==> src/rtl/fp_mant_normalizer_pkg.sv <==
// Shared definitions for the FP add/sub normalization stage: default widths and FSM states.
package fp_mant_normalizer_pkg;

  localparam int MANT_W_DEF = 23;
  localparam int EXP_W_DEF  = 8;

  // sig layout for the default widths: {carry, hidden, frac[22:0], rnd}
  localparam int SIG_RND_POS   = 0;
  localparam int SIG_FRAC_LSB  = 1;
  localparam int SIG_HID_POS   = MANT_W_DEF + 1;
  localparam int SIG_CARRY_POS = MANT_W_DEF + 2;

  typedef enum logic [1:0] {
    S_IDLE = 2'd0,
    S_NORM = 2'd1,
    S_DONE = 2'd2
  } state_t;

endpackage

==> src/rtl/fp_mant_normalizer_norm_shift_step.sv <==
// Combinational single-step shifter: one right shift on carry-out or one left shift otherwise.
module norm_shift_step #(
  parameter int MANT_W = 23,
  parameter int EXP_W  = 8
) (
  input  logic [MANT_W+2:0] sig_i,
  input  logic              sticky_i,
  input  logic [EXP_W-1:0]  exp_i,
  input  logic              dir_i,
  output logic [MANT_W+2:0] sig_o,
  output logic              sticky_o,
  output logic [EXP_W-1:0]  exp_o
);

  localparam logic [EXP_W-1:0] EXP_MAX = '1;
  localparam logic [EXP_W-1:0] EXP_ONE = {{(EXP_W-1){1'b0}}, 1'b1};

  // dir_i=1: the old round bit falls into sticky and the exponent saturates at EXP_MAX
  always_comb begin
    if (dir_i) begin
      sig_o    = {1'b0, sig_i[MANT_W+2:1]};
      sticky_o = sticky_i | sig_i[0];
      exp_o    = (exp_i == EXP_MAX) ? EXP_MAX : exp_i + EXP_ONE;
    end else begin
      sig_o    = {sig_i[MANT_W+1:0], 1'b0};
      sticky_o = sticky_i;
      exp_o    = exp_i - EXP_ONE;
    end
  end

endmodule

==> src/rtl/fp_mant_normalizer.sv <==
// Normalization stage ahead of rounding: one right shift on carry, or iterative left shifts after cancellation.
module fp_mant_normalizer
  import fp_mant_normalizer_pkg::*;
#(
  parameter int MANT_W = MANT_W_DEF,
  parameter int EXP_W  = EXP_W_DEF
) (
  input  logic              clk,
  input  logic              rst_n,
  input  logic              in_valid,
  output logic              in_ready,
  input  logic [MANT_W+2:0] sig_in,
  input  logic              sticky_in,
  input  logic [EXP_W-1:0]  exp_in,
  output logic              out_valid,
  input  logic              out_ready,
  output logic [MANT_W-1:0] P_final,
  output logic              markr,
  output logic              marks,
  output logic [EXP_W-1:0]  exp_out,
  output logic              zero,
  output logic              subnormal,
  output logic              exp_ovf
);

  localparam int CARRY_POS = MANT_W + 2;
  localparam int HID_POS   = MANT_W + 1;
  localparam logic [EXP_W-1:0] EXP_MAX = '1;
  localparam logic [EXP_W-1:0] EXP_ONE = {{(EXP_W-1){1'b0}}, 1'b1};

  state_t            state_q;
  logic [MANT_W+2:0] sig_q;
  logic              sticky_q;
  logic [EXP_W-1:0]  exp_q;
  logic [MANT_W-1:0] pFinal_q;
  logic              markr_q;
  logic              marks_q;
  logic [EXP_W-1:0]  expOut_q;
  logic              zero_q;
  logic              subnormal_q;
  logic              expOvf_q;

  logic [MANT_W+2:0] stepSig_d;
  logic              stepSticky_d;
  logic [EXP_W-1:0]  stepExp_d;

  norm_shift_step #(
    .MANT_W (MANT_W),
    .EXP_W  (EXP_W)
  ) u_step (
    .sig_i    (sig_q),
    .sticky_i (sticky_q),
    .exp_i    (exp_q),
    .dir_i    (sig_q[CARRY_POS]),
    .sig_o    (stepSig_d),
    .sticky_o (stepSticky_d),
    .exp_o    (stepExp_d)
  );

  always_ff @(posedge clk) begin
    if (!rst_n) begin
      state_q     <= S_IDLE;
      sig_q       <= '0;
      sticky_q    <= 1'b0;
      exp_q       <= '0;
      pFinal_q    <= '0;
      markr_q     <= 1'b0;
      marks_q     <= 1'b0;
      expOut_q    <= '0;
      zero_q      <= 1'b0;
      subnormal_q <= 1'b0;
      expOvf_q    <= 1'b0;
    end else begin
      case (state_q)
        S_IDLE: begin
          if (in_valid) begin
            sig_q       <= sig_in;
            sticky_q    <= sticky_in;
            exp_q       <= exp_in;
            zero_q      <= 1'b0;
            subnormal_q <= 1'b0;
            expOvf_q    <= 1'b0;
            state_q     <= S_NORM;
          end
        end
        // One action per cycle; the branch order is the priority order
        S_NORM: begin
          if (sig_q == '0) begin
            pFinal_q <= '0;
            markr_q  <= 1'b0;
            marks_q  <= 1'b0;
            expOut_q <= '0;
            zero_q   <= 1'b1;
            state_q  <= S_DONE;
          end else if (sig_q[CARRY_POS]) begin
            sig_q    <= stepSig_d;
            sticky_q <= stepSticky_d;
            exp_q    <= stepExp_d;
            pFinal_q <= stepSig_d[MANT_W:1];
            markr_q  <= stepSig_d[0];
            marks_q  <= stepSticky_d;
            expOut_q <= stepExp_d;
            expOvf_q <= (stepExp_d == EXP_MAX);
            state_q  <= S_DONE;
          end else if (sig_q[HID_POS] || (exp_q <= EXP_ONE)) begin
            pFinal_q    <= sig_q[MANT_W:1];
            markr_q     <= sig_q[0];
            marks_q     <= sticky_q;
            expOut_q    <= exp_q;
            subnormal_q <= ~sig_q[HID_POS];
            state_q     <= S_DONE;
          end else begin
            sig_q    <= stepSig_d;
            sticky_q <= stepSticky_d;
            exp_q    <= stepExp_d;
          end
        end
        S_DONE: begin
          if (out_ready) begin
            state_q <= S_IDLE;
          end
        end
        default: state_q <= S_IDLE;
      endcase
    end
  end

  assign in_ready  = (state_q == S_IDLE);
  assign out_valid = (state_q == S_DONE);
  assign P_final   = pFinal_q;
  assign markr     = markr_q;
  assign marks     = marks_q;
  assign exp_out   = expOut_q;
  assign zero      = zero_q;
  assign subnormal = subnormal_q;
  assign exp_ovf   = expOvf_q;

endmodule

==> config.mk <==
export PLATFORM = asap7
export DESIGN_NAME = fp_mant_normalizer
export DESIGN_NICKNAME = d
export VERILOG_FILES = /design/src/rtl/fp_mant_normalizer_pkg.sv /design/src/rtl/fp_mant_normalizer_norm_shift_step.sv /design/src/rtl/fp_mant_normalizer.sv
export SDC_FILE = /design/constraint.sdc
export NUM_CORES = 1
export LEC_CHECK = 0
export ABC_CLOCK_PERIOD_IN_PS = 610
export BUFFER_PORTS_ARGS = -buffer_cell BUFx2_ASAP7_75t_R
export CORE_AREA = 1 1 16.8 17
export CORNER = WC
export CTS_CLUSTER_DIAMETER = 8
export CTS_CLUSTER_SIZE = 40
export DETAILED_ROUTE_END_ITERATION = 10
export DIE_AREA = 0 0 17.8 18
export PLACE_DENSITY_LB_ADDON = 0.05
export SLEW_MARGIN = 20
export SYNTH_ARGS = -nofsm -noshare
export SYNTH_HDL_FRONTEND = slang
export SYNTH_HIERARCHICAL = 1
export SYNTH_MINIMUM_KEEP_SIZE = 0
export SYNTH_SLANG_ARGS = --single-unit
==> constraint.sdc <==
# times in ps, capacitances in fF
create_clock -name clk -period 610 [get_ports clk]
set_clock_uncertainty 5 [all_clocks]
set_input_delay 61 -clock clk [delete_from_list [all_inputs] [get_ports clk]]
set_output_delay 61 -clock clk [all_outputs]
set_load 2 [all_outputs]
Word-level counts from Yosys, hierarchy flattened
Cells that the tools add are included.
{ "word_totals": {"register_bits": 73, "out_inout_bits": 38, "wordCells": 89} }
{ "op_classes": {"add_sub_neg": 2, "magnitude_cmp": 1, "eq_ne": 13, "n_mux": 47, "bitwise_logic": 2, "reduce_logical": 12} }
{ "ops": {"columns": ["cell", "count"], "rows": [
  ["26-bit 2-to-1 mux", 5],
  ["8-bit 2-to-1 mux", 9],
  ["23-bit 2-to-1 mux", 3],
  ["26-bit one-hot mux with 2 select lines", 1],
  ["26-bit zero test", 1],
  ["1-bit 2-to-1 mux", 18],
  ["8-bit == test, second input constant", 2],
  ["8-bit one-hot mux with 2 select lines", 1],
  ["2-bit != test, second input constant", 6],
  ["2-bit 2-to-1 mux", 5],
  ["3-bit AND reduction", 3],
  ["8-bit by 1-bit adder with 8-bit output, second input constant", 1],
  ["8-bit by 1-bit <= comparator with 1-bit output, second input constant", 1],
  ["1-bit one-hot mux with 2 select lines", 4],
  ["4-bit AND reduction", 2],
  ["8-bit by 1-bit subtractor with 8-bit output, second input constant", 1],
  ["2-bit one-hot mux with 3 select lines", 1],
  ["5-bit AND reduction", 1],
  ["4-bit != test, second input constant", 1],
  ["3-bit != test, second input constant", 1],
  ["3-bit nonzero test", 1],
  ["2-bit by 1-bit == test with 1-bit output, second input constant", 1],
  ["2-bit == test, second input constant", 1],
  ["2-bit zero test", 1],
  ["6 further kinds", 6]
]} }

Depth between registers and ports, before layout
Gate-level depths: netlist of the first run.
{ "logic_depth": {"word_depth": 7, "mapped_depth": 12, "depth_no_buf": 9} }

By module
The synthesis of the first run kept the hierarchy.
{ "by_module_without_submodules": {"columns": ["mod", "n_inst", "cells_each", "area_each_um2", "seq_area_each_um2"], "rows": [
  ["fp_mant_normalizer", 1, 546, 63.933, 21.287],
  ["norm_shift_step", 1, 107, 9.885, 0.000]
]} }

Least setup slack after synthesis of the first run
Ideal clock, no wire load.
{ "synth_path": {"path_kind": "register -> register", "start": "register sig_q[25]", "end": "register expOvf_q, in the netlist exp_ovf", "arrival_time_ps": 530.1, "slack_ps": 46.6, "path_stages_with_launch": 12, "synth_period_minus_slack_ps": 563.4, "cell_sequence": "DFFHQNx1 > BUFx2 > INVx3 > BUFx2 > BUFx6f > OR3x1 > OR2x2 > AOI21x1 > AO21x1 > AND4x1 > AND5x1 > OA21x2"} }
{ "synth_via": {"elab_chain_cells": 5, "word_cells_on_any_way": 9, "cone_classes": "3 x eq/ne; 4 x mux; 2 x reduce/logical"} }
{ "synth_lines": {"columns": ["element", "line_no", "text"], "rows": [
  ["from (decl)", "fp_mant_normalizer.sv:32", "logic [MANT_W+2:0] sig_q;"],
  ["from (signal assigned)", "fp_mant_normalizer.sv:77", "sig_q <= sig_in;"],
  ["from (signal assigned)", "fp_mant_normalizer.sv:96", "sig_q <= stepSig_d;"],
  ["from (signal assigned)", "fp_mant_normalizer.sv:113", "sig_q <= stepSig_d;"],
  ["8-bit 2-to-1 mux", "fp_mant_normalizer_norm_shift_step.sv:20", "if (dir_i) begin"],
  ["via stepExp_d[3]", "fp_mant_normalizer.sv:45", "logic [EXP_W-1:0] stepExp_d;"],
  ["8-bit == test", "fp_mant_normalizer.sv:103", "expOvf_q <= (stepExp_d == EXP_MAX);"],
  ["1-bit 2-to-1 mux", "fp_mant_normalizer.sv:95", "end else if (sig_q[CARRY_POS]) begin"],
  ["1-bit 2-to-1 mux", "fp_mant_normalizer.sv:88", "if (sig_q == '0) begin"],
  ["1-bit one-hot mux with 2 select lines", "fp_mant_normalizer.sv:74", "case (state_q)"],
  ["to (signal assigned)", "fp_mant_normalizer.sv:103", null],
  ["to (decl)", "fp_mant_normalizer.sv:41", "logic expOvf_q;"]
]} }
The timed path passes the listed nets, and every way through them passes these cells. The select of a mux whose other input is x is not followed.
A chain may end at the register's enable or synchronous reset.

Worst setup path after layout of the first run
{ "layout_path": {"start": "register exp_q[1]", "end": "register expOvf_q, in the netlist exp_ovf"} }
{ "layout_via": {"elab_chain_cells": 7, "word_cells_on_any_way": 9, "cone_classes": "2 x add/sub; 2 x eq/ne; 5 x mux"} }
{ "layout_lines": {"columns": ["element", "line_no", "text"], "rows": [
  ["from (decl)", "fp_mant_normalizer.sv:34", "logic [EXP_W-1:0] exp_q;"],
  ["from (signal assigned)", "fp_mant_normalizer.sv:79", "exp_q <= exp_in;"],
  ["from (signal assigned)", "fp_mant_normalizer.sv:98", "exp_q <= stepExp_d;"],
  ["from (signal assigned)", "fp_mant_normalizer.sv:115", "exp_q <= stepExp_d;"],
  ["8-bit by 1-bit adder with 8-bit output / 8-bit == test (equally long branches)", "fp_mant_normalizer_norm_shift_step.sv:23", "exp_o = (exp_i == EXP_MAX) ? EXP_MAX : exp_i + EXP_ONE;"],
  ["8-bit 2-to-1 mux", "fp_mant_normalizer_norm_shift_step.sv:23", null],
  ["8-bit 2-to-1 mux *", "fp_mant_normalizer_norm_shift_step.sv:20", null],
  ["via stepExp_d[6]", "fp_mant_normalizer.sv:45", null],
  ["8-bit == test *", "fp_mant_normalizer.sv:103", null],
  ["1-bit 2-to-1 mux *", "fp_mant_normalizer.sv:95", null],
  ["1-bit 2-to-1 mux *", "fp_mant_normalizer.sv:88", null],
  ["1-bit one-hot mux with 2 select lines *", "fp_mant_normalizer.sv:74", null]
]} }
Mark *: on every way through the listed nets, which the timed path passes. The rest lies on a longest branch. The select of a mux whose other input is x is not followed.

==> results of run 1 <==
[cell usage in the layout, fill, tap and decap left out, types with 2 or more instances in the layout]
cell and instances:
OAI21x1 2, BUFx4f 2, AOI21x1 4, OA211x2 60
AND2x2 72, BUFx6f 3, AND5x1 10, OR2x2 3
AND3x1 16, AND4x1 14, DFFHQNx1 72, AOI211x1 2
INVx1 78, BUFx3 2, OR3x1 4, BUFx2 89
NAND2x1 42, AO22x1 2, NAND2x2 2, NOR2x1 3
NAND3x1 3, AO32x1 2, AND4x2 2, AO21x1 106
OR4x1 2, OA21x2 33, BUFx4 9
[per-layer routing]
layer,part of all wire (%),routed length [µm],track usage [%]
M4,5.1,90,1.62
M6,0,0,0
M5,2.7,47,1.96
M2,44,780,15.8
M7,0,0,0
M3,48,849,13.4
[registers in the layout, indices dropped and copies added, names as in the netlist]
| register | count |
|---|---|
| markr | 1 |
| exp_out | 8 |
| sig_q | 26 |
| exp_q | 8 |
| P_final | 23 |
| exp_ovf | 1 |
| subnormal | 1 |
| zero | 1 |
| sticky_q | 1 |
| state_q | 2 |
| marks | 1 |
[power groups by stage]
stage               Sequential, mW  Clock (mW)  Combinational (mW)
finish                       0.157      0.0746               0.200
global route                 0.158      0.0805               0.211
CTS                          0.157      0.0767               0.201
detailed placement           0.162           0               0.200
global placement             0.162           0               0.201
floorplan                    0.158           0               0.204
[cell type report]
| type | instances | area (µm²) |
|---|---|---|
| tap | 116 | 3.38 |
| multi-input combinational | 392 | 38.5 |
| timing repair buffer | 93 | 7.07 |
| clock buffer | 14 | 1.50 |
| sequential | 73 | 21.3 |
| clock inverter | 1 | 0.102 |
| fill | 1246 | 172 |
| inverter | 80 | 3.54 |
[logic make-up (layout without fill, tap and decap cells)]
family          Yosys count  in the layout
compound gates          217            217
buf+inv                 188            188
simple gates            174            174
flops                    73             73
xor+xnor                  1              1
[how the worst max path moves through the flow]
stage	from	cells past startpoint	endpoint	slack, ps
after global placement	exp_q[1]$_SDFFE_PN0P_	8	exp_ovf$_SDFFE_PN0P_	61
after global routing	exp_q[1]$_SDFFE_PN0P_	8	exp_ovf$_SDFFE_PN0P_	26
after floorplan	sig_q[25]$_SDFFE_PN0P_	11	exp_ovf$_SDFFE_PN0P_	47
final	exp_q[1]$_SDFFE_PN0P_	8	exp_ovf$_SDFFE_PN0P_	48
after CTS	exp_q[1]$_SDFFE_PN0P_	8	exp_ovf$_SDFFE_PN0P_	46
after detailed placement	exp_q[1]$_SDFFE_PN0P_	8	exp_ovf$_SDFFE_PN0P_	52
[synth_stat cells, types with 2 or more instances]
| library cell | count |
|---|---|
| NOR2x1 | 3 |
| OA21x2 | 33 |
| OR4x1 | 2 |
| AND3x1 | 16 |
| NAND2x2 | 2 |
| INVx1 | 78 |
| AND4x2 | 2 |
| AOI211x1 | 2 |
| OR3x1 | 4 |
| AO32x1 | 2 |
| OA211x2 | 60 |
| AND5x1 | 10 |
| BUFx2 | 63 |
| BUFx6f | 25 |
| AO221x1 | 2 |
| AO21x1 | 106 |
| OR2x2 | 3 |
| AO22x1 | 2 |
| NAND2x1 | 42 |
| BUFx12f | 3 |
| BUFx3 | 16 |
| DFFHQNx1 | 73 |
| AND4x1 | 14 |
| OAI21x1 | 2 |
| AND2x2 | 72 |
| AOI21x1 | 4 |
| NAND3x1 | 3 |
[metrics by stage]
step,hold slack [ps],instances
final,8.08,769
after global routing,6.65,769
after CTS,3.80,769
after detailed placement,80.3,753
after global placement,82.0,753
after floorplan,74.2,653
[worst min-delay path, cell delays in order]
cell and delay, ps:
BUFx2 26, INVx1 16, AOI221x1 23
[timing repair]
action,CTS,global route
setup buffers,0,0
hold endpoints to repair,1,0
resized for setup,0,0
hold buffers,1,0
==> impl_results.md, run 1 <==
* PortBufs at 76
* Tmin final at 562 ps
* Flops & latches, synth at 73
* Die footprint at 320 µm²
* Root Driver: BUFx4
* Netlist cell types at 36
* Final nets at 688
* Vias in the first global route at 5113
* I/O Pins at 77
* Critical Path Fanout Max at 6
* Largest net degree at the start of global routing at 54
* Setup CP Type: reg -> reg
* Routed len/inst at 2.30 µm
* Sequential share of power at 36.4%
* XOR/XNOR Fraction of Synth Area at 0.217%
* Fraction of layout cells with a size suffix above 1 at 43.8%
* H-tree levels at 3
* Total negative slack at 0 ps
* Crit path cell chain: INVx1 -> AND4x2 -> AND3x1 -> AOI211x1 -> NOR2x1 -> AND4x1 -> AND5x1 -> OA21x2
* Initial drt markers at 153
* Max Freq at 1780 MHz
* Synth top area share at 28.8%
* Top Family by Delay on Critical Path: simple AND/OR/NAND/NOR gates
* Sw Pwr at 0.158 mW
* Hold depth at 3
* Worst r2r src: exp_q[1]$_SDFFE_PN0P_
* Total grt overflow at 0
* Max Slew Vio Count at 0
* Residual DRC at 0
* Pleak at 937 nW
* Max Cap Violations at 0
* Die height at 18 µm
* Rel. slew slack at 38.2%
* Clock sink total at 73
* Worst-Margin Slew at 198 ps
* Total clock buffers created by CTS at 9
* VDD IR max at 1.12 mV
* Via count at 5300
* Synth warn at 33
* Startpoint Class: flip-flop
* Detail-routed via count per cell at 6.89
* Largest family of logic cells by synthesized area: compound AO/OA/AOI/OAI gates
* Reg2reg setup slack at 48 ps
* Critical Path AT at 630 ps
* RSZ-0062 raised after global routing: no
* Crit path buffers/inverters at 1
* Setup violations, final at 0
* Worst Hold Class: in -> reg
* Ys flop type: DFFHQNx1
* End of the worst hold path: state_q[1]$_SDFFE_PN0P_
* Largest cells by area after synthesis: DFFHQNx1 (29%), AO21x1 (13%), OA211x2 (9.5%), AND2x2 (8.5%), BUFx2 (6.2%)
* Area Overhead vs Synth at 2.09%
* Global-route wire length before repair at 2730 µm
* Clock share of power at 17.3%
* Mapped cell area at 73.8 µm²
* Min-Delay Startpoint: in_valid
* Syn_area_per_cell at 0.113 µm²
* Place WS at 52.0 ps
* Crit-path max cell delay at 106 ps
* Clock latency at the later pin of the worst-skew pair at 94 ps
* Sequential fraction of the synthesis area at 28.8%
* Gr usage total at 6.73%
* DRT Pass-1 Iters at 4
* Initial Utilization at 29.9%
* Logic gate share of total power at 46.3%
* Status: complete, no violations
* Total internal power at 0.273 mW
* Post-synthesis simple-gate area fraction at 22.0%
* Final ANT Viol Nets at 0
* Die width at 17.8 µm
* # rows at 58
* Reg2reg end: exp_ovf$_SDFFE_PN0P_
* Placed instance area at 73.7 µm²
* Post-synthesis compound-gate area fraction at 29.9%
* Post-synth ARST share at 0%
* CTS tree: built
* Clk pin slew, worst setup/hold paths at 38 ps
* GPL Wtd Cong at 0.528
* P per Cell Area at 5730 mW/mm²
* Sw Ratio at 36.6%
* Final setup margin at 47.7 ps
* Core area at 247 µm²
* Reg2Reg Depth at 8
* Syn Nets at 692
* Post-layout util at 30.5%
* Power Total at 0.432 mW
* Critical Path RT at 678 ps
* Part of the cycle the worst path needs at 92.2%
* Cell taking the most area after synthesis: DFFHQNx1
* Synth Instances at 653
* CP Capture Type: flip-flop
* Final hold vios at 0
* WL final at 1770 µm
* Adder-Cell Fraction of Synth Area at 0%
* ANT cells at 0
* Fin area at 75.4 µm²
* Post-DP HPWL at 1260 µm
* Clock buffer depth at 2
* Crit-path slowest cell: DFFHQNx1
Power figures use the tool's default switching activity.
==> inputs of run 2 (changes only) <==
- ABC_CLOCK_PERIOD_IN_PS: 610 -> 540
- clock period: 610 -> 540 ps (I/O delays scaled with it)
==> run 2 against run 1 <==
First-iteration DRC count decreased by 33%. Largest cell class unchanged. Clock power increased by 32%. Count of clock-buffer cells in the layout decreased by 1. Register-to-register slack got worse by 20 ps. Highest routed layer unchanged.
==> impl_results.md, run 2 (synthesis gave the netlist of run 1 again) <==
* Logic gate share of total power at 45.9% (-0.4 points)
* Final hold vios at 0 (unchanged)
* Fin cells at 784 (+2.0%)
* Max Cap Violations at 0 (unchanged)
* Rel. slew slack at 38.5% (+0.29 points)
* Largest net degree at the start of global routing at 57 (+5.6%)
* Die height at 18 µm (unchanged)
* Crit-path slowest cell: DFFHQNx1
* I/O Pins at 77 (unchanged)
* CP Capture Type: flip-flop
* WL final at 1790 µm (+1.4%)
* Reg with most FFs: sig_q
* PortBufs at 76 (unchanged)
* Critical Path Fanout Max at 5 (-1)
* Initial drt markers at 103 (-33%)
* Sw Ratio at 35.9% (-0.67 points)
* Routed len/inst at 2.28 µm (-0.58%)
* Sequential share of power at 34.7% (-1.7 points)
* Post-layout util at 31.1% (+0.60 points)
* Total internal power at 0.323 mW (+19%)
* GPL Wtd Cong at 0.531 (+0.49%)
* Residual DRC at 0 (unchanged)
* Die width at 17.8 µm (unchanged)
* Global-route wire length before repair at 2740 µm (+0.48%)
* Most common cell after layout, fill and taps aside: AO21x1
* Fraction of layout cells with a size suffix above 1 at 45.1% (+1.3 points)
* Top Family by Delay on Critical Path: simple AND/OR/NAND/NOR gates
* Core area at 247 µm² (unchanged)
* Pleak at 969 nW (+3.4%)
* H-tree levels at 3 (unchanged)
* Clock latency at the later pin of the worst-skew pair at 95 ps (about the same)
* Total negative slack at 0 ps (unchanged)
* M3 Routed Length at 867 µm (+2.1%)
* Setup violations, final at 0 (unchanged)
* Tmin final at 513 ps (-49.7 ps)
* Status: complete, no violations
* VDD IR max at 1.73 mV (+54%)
* Final nets at 702 (+2.0%)
* # rows at 58 (unchanged)
* Root Driver: BUFx4
* Critical Path AT at 581 ps (-49 ps)
* Detail-routed via count per cell at 6.88 (-0.16%)
* Startpoint Class: flip-flop
* FILL cells at 1293 (+3.8%)
* Area Overhead vs Synth at 4.09%
* Max Freq at 1950 MHz (+9.7%)
* Final setup margin at 27.4 ps (-20.3 ps)
* Clk pin slew, worst setup/hold paths at 38 ps (about the same)
* Sw Pwr at 0.182 mW (+15%)
* P per Cell Area at 6580 mW/mm² (+15%)
* CP most frequent cell: AO21x1
* Critical Path RT at 608 ps (-70 ps)
* Crit path buffers/inverters at 2 (+1)
* Gr usage total at 6.80% (+0.070 points)
* Worst-Margin Slew at 197 ps (-0.912 ps)
* Post-CTS Setup Bufs at 0 (unchanged)
* Total clock buffers created by CTS at 9 (unchanged)
* Vias in the first global route at 5167 (+1.1%)
* Initial Utilization at 29.9% (unchanged)
* Place WS at 31.9 ps (-20.1 ps)
* DRT Pass-1 Iters at 2 (-2)
* Max Slew Vio Count at 0 (unchanged)
* M2 WL at 794 µm (+1.8%)
* Setup CP Type: reg -> reg
* Final ANT Viol Nets at 0 (unchanged)
* Clock share of power at 19.4% (+2.1 points)
* Routed wl M4 at 82 µm (-8.9%)
* Worst Hold Class: in -> reg
* Crit path cell chain: INVx1 -> AND4x2 -> BUFx2 -> AO21x1 -> AND3x1 -> AO21x1 -> AND4x1 -> AND5x1 -> OA21x2
* Clock sink total at 73 (unchanged)
* RSZ-0062 raised after global routing: no
* Via count at 5395 (+1.8%)
* Crit-path max cell delay at 96 ps (-10 ps)
* Commonest cells after routing, fill and taps aside: AO21x1 (106), BUFx2 (98), INVx1 (78)
* Part of the cycle the worst path needs at 94.9% (+2.7 points)
* DP Cell Count at 766 (+1.7%)
* CTS tree: built
* Die footprint at 320 µm² (unchanged)
* Total grt overflow at 0 (unchanged)
* Post-DP HPWL at 1290 µm (+1.9%)
* Max FFs per register at 26 (unchanged)
* Clock buffer depth at 2 (unchanged)
* Reg2reg setup slack at 27 ps (-20 ps)
* ANT cells at 0 (unchanged)
-- run 2: changes by cell type in the layout (fill, tap and decap cells not counted), sizes merged --
cell / before / now
INV: 81 / 83
BUF: 107 / 120
-- run 2: worst paths after layout --
check	endpoint	cells past startpoint	from
worst min-delay path	state_q[1]$_SDFFE_PN0P_	4	in_valid
worst max-delay path	exp_ovf$_SDFFE_PN0P_	9	exp_q[3]$_SDFFE_PN0P_
worst min register to register	exp_out[6]$_SDFFE_PN0P_	1	exp_out[6]$_SDFFE_PN0P_
worst max register to register	exp_ovf$_SDFFE_PN0P_	9	exp_q[3]$_SDFFE_PN0P_
-- run 2: layout make-up --
| class | instances | area (µm²) | area share [%] |
|---|---|---|---|
| Clock inverter | 3 | 0.219 | 0.285 |
| Timing Repair Buffer | 107 | 8.18 | 10.6 |
| Clock buffer | 13 | 1.75 | 2.28 |
| Multi-Input combinational cell | 392 | 38.5 | 50.1 |
| Tap cell | 116 | 3.38 | 4.40 |
| Inverter | 80 | 3.54 | 4.61 |
| Sequential cell | 73 | 21.3 | 27.7 |
-- run 2: power groups by stage --
stage	Combinational, mW	Sequential, mW	Clock [mW]
floorplan	0.231	0.179	0
global placement	0.234	0.181	0
detailed placement	0.233	0.181	0
CTS	0.235	0.176	0.101
global route	0.246	0.177	0.105
finish	0.232	0.176	0.0982
-- run 2: per-stage QoR --
step	cell area, µm²	hold WS [ps]	total power, mW
global placement	74.7	82.6	0.415
finish	76.8	26.9	0.506
detailed placement	74.7	83.6	0.414
CTS	76.8	22.2	0.511
floorplan	73.9	67.2	0.410
global route	76.8	20.5	0.528
-- run 2: metal layers --
| metal | up-vias | GRT usage [%] | share of wire [%] |
|---|---|---|---|
| M1 | 2177 | - | - |
| M2 | 2983 | 15.7 | 44 |
| M3 | 185 | 13.8 | 48 |
| M5 | 0 | 1.97 | 2.6 |
| M4 | 50 | 1.64 | 4.6 |
| M6 | 0 | 0 | 0 |
| M7 | - | 0 | 0 |
-- run 2: tightest hold or removal path, stage by stage --
cell and delay [ps]:
BUFx2 27, INVx1 16, AOI221x1 22, BUFx2 30
-- run 2: timing repair --
item,CTS,global route
hold endpoints to repair,1,0
resized for setup,0,0
hold buffers,2,0
==> inputs of run 3 (changes only) <==
- ABC_AREA: default -> 1
- ABC_CLOCK_PERIOD_IN_PS: 540 -> 470
- CORE_AREA: 1 1 16.8 17 -> 1 1 17.6 17.8
- CTS_BUF_LIST: default -> BUFx4_ASAP7_75t_R
- DIE_AREA: 0 0 17.8 18 -> 0 0 18.6 18.8
- clock period: 540 -> 470 ps (I/O delays scaled with it)
==> run 3 against run 2 <==
Global-route usage fell by 0.12 points. Highest routed layer unchanged. Critical endpoint is now exp_out[6]$_SDFFE_PN0P_. Via count rose by 10%. Critical path type unchanged. Critical path depth rose by 4. Design area is 22% higher.
==> impl_results.md, run 3 <==
* Fraction of layout cells with a size suffix above 1 at 33.1% (-12 points)
* Sequential fraction of the synthesis area at 26.1% (-2.7 points)
* Die footprint at 350 µm² (+9.1%)
* PortBufs at 76 (unchanged)
* Commonest cells after routing, fill and taps aside: BUFx2 (123), NOR2x1 (120), INVx1 (105)
* Post-synth top cells: NOR2x1 (120), INVx1 (110), OAI21x1 (101)
* DRT Pass-1 Iters at 4 (+2)
* Synth warn at 33 (unchanged)
* Syn Nets at 783 (+13%)
* # rows at 61 (+5.2%)
* Clock buffer depth at 2 (unchanged)
* Via count at 5954 (+10%)
* Crit-path slowest cell: DFFHQNx1
* Max Cap Violations at 0 (unchanged)
* Gr busiest metal: M2
* Initial Utilization at 29.9% (+0.031 points)
* I/O Pins at 77 (unchanged)
* CP Capture Point: exp_out[6]$_SDFFE_PN0P_
* Pleak at 1170 nW (+21%)
* H-tree levels at 3 (unchanged)
* Initial drt markers at 79 (-23%)
* Instance count on the critical path at 13 (+4)
* Core area at 272 µm² (+10%)
* Largest cells by area after synthesis: DFFHQNx1 (26%), OAI21x1 (14%), NOR2x1 (13%), AND2x2 (9.5%), AO21x1 (7.3%)
* Die width at 18.6 µm (+4.5%)
* Largest net degree at the start of global routing at 46 (-19%)
* Max FFs per register at 26 (unchanged)
* Final nets at 895 (+27%)
* Power Total at 1.10 mW (+120%)
* Place WS at 1.89 ps (-30.0 ps)
* Tmin final at 461 ps (-51.8 ps)
* Worst Hold Class: in -> reg
* Mapped cell area at 81.4 µm² (+10%)
* GRT M4 Usage at 1.65% (+0.0039 points)
* Fin cells at 983 (+25%)
* Clock latency at the later pin of the worst-skew pair at 96 ps (about the same)
* WL final at 1920 µm (+7.1%)
* Rel. slew slack at 50.3% (+12 points)
* P per Cell Area at 11700 mW/mm² (+78%)
* DP Cell Count at 956 (+25%)
* Part of the cycle the worst path needs at 98.1% (+3.1 points)
* Area Overhead vs Synth at 15.6%
* Global-route wire length before repair at 2940 µm (+7.5%)
* Most numerous cell in the Yosys netlist: NOR2x1
* VDD IR max at 3.47 mV (+100%)
* Most common cell after layout, fill and taps aside: BUFx2
* Total clock buffers created by CTS at 9 (unchanged)
* Status: complete, no violations
* Crit path cell chain: BUFx3 -> INVx4 -> NAND2x2 -> NOR2x2 -> NAND2x2 -> OAI21x1 -> NOR2x1 -> NOR2x2 -> NOR2x1 -> AO21x1 -> NAND2x1 -> NAND3x1 -> AOI21x1
* Final ANT Viol Nets at 0 (unchanged)
* Placed instance area at 90.9 µm² (+22%)
* Worst r2r src: exp_q[1]$_SDFFE_PN0P_
* Root Driver: BUFx4
* GR Util M2 at 15.5% (-0.23 points)
* Worst-Margin Slew at 159 ps (-37.8 ps)
* Startpoint Class: flip-flop
* Post-DP HPWL at 1460 µm (+13%)
* Flops & latches, synth at 73 (unchanged)
* Total grt overflow at 0 (unchanged)
* Post-synth ARST share at 0% (unchanged)
* Total negative slack at 0 ps (unchanged)
* Netlist cell types at 32 (-11%)
* Top Family by Delay on Critical Path: simple AND/OR/NAND/NOR gates
* Final setup margin at 9.14 ps (-18.2 ps)
* Final hold vios at 0 (unchanged)
* Cell taking the most area after synthesis: DFFHQNx1
* Clock sink total at 73 (unchanged)
* Critical Path AT at 530 ps (-51 ps)
* Critical Path RT at 539 ps (-69 ps)
* Max Freq at 2170 MHz (+11%)
* Reg2reg setup slack at 9 ps (-18 ps)
* Max Slew Vio Count at 0 (unchanged)
* Reg2reg end: exp_out[6]$_SDFFE_PN0P_
* Detail-routed via count per cell at 6.06 (-12%)
* Syn_area_per_cell at 0.109 µm² (-3.2%)
* Ys flop type: DFFHQNx1
* CTS tree: built
* Residual DRC at 0 (unchanged)
* Reg2Reg Depth at 13 (+4)
* Synth top area share at 26.1% (-2.7 points)
* Routed len/inst at 1.95 µm (-15%)
* Critical Path Fanout Max at 3 (-2)
* Fin area at 94.1 µm² (+22%)
* RSZ-0062 raised after global routing: yes
* ANT cells at 0 (unchanged)
* GPL Wtd Cong at 0.533 (+0.41%)
* CP Capture Type: flip-flop
* Crit path from: exp_q[1]$_SDFFE_PN0P_
* Die height at 18.8 µm (+4.4%)
* Vias in the first global route at 5762 (+12%)
* M3 Use GR at 13.8% (about the same)
* Clk pin slew, worst setup/hold paths at 40 ps (+2 ps)
* Synth Instances at 744 (+14%)
* Crit path buffers/inverters at 2 (unchanged)
* Crit-path max cell delay at 85 ps (-11 ps)
* Gr usage total at 6.68% (-0.12 points)
* Setup violations, final at 0 (unchanged)
* Reg with most FFs: sig_q
* Setup CP Type: reg -> reg
-- run 3: how the worst min path moves through the flow --
stage                       startpoint                       to  slack [ps]  depth (start not counted)
2_1_floorplan                 in_valid        zero$_SDFFE_PN0P_          65                          2
3_3_place_gp   exp_out[6]$_SDFFE_PN0P_  exp_out[6]$_SDFFE_PN0P_          78                          1
3_5_place_dp   exp_out[6]$_SDFFE_PN0P_  exp_out[6]$_SDFFE_PN0P_          78                          1
4_1_cts                      out_ready  state_q[1]$_SDFFE_PN0P_         0.4                          4
5_1_grt                     sig_in[15]   sig_q[15]$_SDFFE_PN0P_         0.3                          5
6_report                    sig_in[15]   sig_q[15]$_SDFFE_PN0P_           7                          5
-- run 3: cells by family (layout without fill, tap and decap cells) --
kind of cell / Yosys count / count (layout) / synth area share, %
buffers and inverters: 161 / 278 / 12.1
DFF: 73 / 73 / 26.1
AOI/OAI and AO/OA: 195 / 195 / 25.8
xor gates and xnor gates: 4 / 4 / 0.788
and+or+nand+nor: 311 / 311 / 35.2
-- run 3: metal layers --
metal,share of wire (%),wire length (µm),vias up
M1,-,-,2540
M2,44,839,3187
M3,49,943,166
M4,4.3,82,61
M5,2.7,52,0
M6,0,0,0
M7,0,0,-
-- run 3: worst reg2reg max path, stage delays in order (launching register included) --
cell,delay [ps]
DFFHQNx1,85
BUFx3,38
INVx4,15
NAND2x2,18
NOR2x2,27
NAND2x2,23
OAI21x1,38
NOR2x1,38
NOR2x2,26
NOR2x1,19
AO21x1,41
NAND2x1,25
NAND3x1,23
AOI21x1,21
-- run 3: cell type report --
class | count | area (µm²)
Sequential cell | 73 | 21.3
Fill cell | 1480 | 178
Inverter | 117 | 5.39
Clock inverter | 7 | 0.758
Timing Repair Buffer | 145 | 11.7
Multi-Input combinational cell | 510 | 50.5
Clock buffer | 9 | 0.919
Tap cell | 122 | 3.56
-- run 3: repair_timing --
| action | in CTS | in global routing |
|---|---|---|
| hold buffers | 1 | 1 |
| hold endpoints to repair | 1 | 1 |
| pin swaps | 1 | 8 |
| endpoints found under the setup margin | 2 | 59 |
| gates resized for setup | 2 | 21 |
| setup buffers | 2 | 5 |
| cloned | 0 | 2 |
-- run 3: where the power goes --
part	internal (mW)	total, mW	switching [mW]
clock network	0.0323	0.0917	0.0594
logic	0.319	0.738	0.418
registers	0.243	0.275	0.0318
total	0.594	1.10	0.509
-- run 3: through the flow --
step                util, %  hold slack [ps]
floorplan                 -             65.2
global placement       33.4             77.9
finish                 34.6             6.73
global route           34.6            0.264
detailed placement     33.4             78.2
CTS                    34.1            0.400
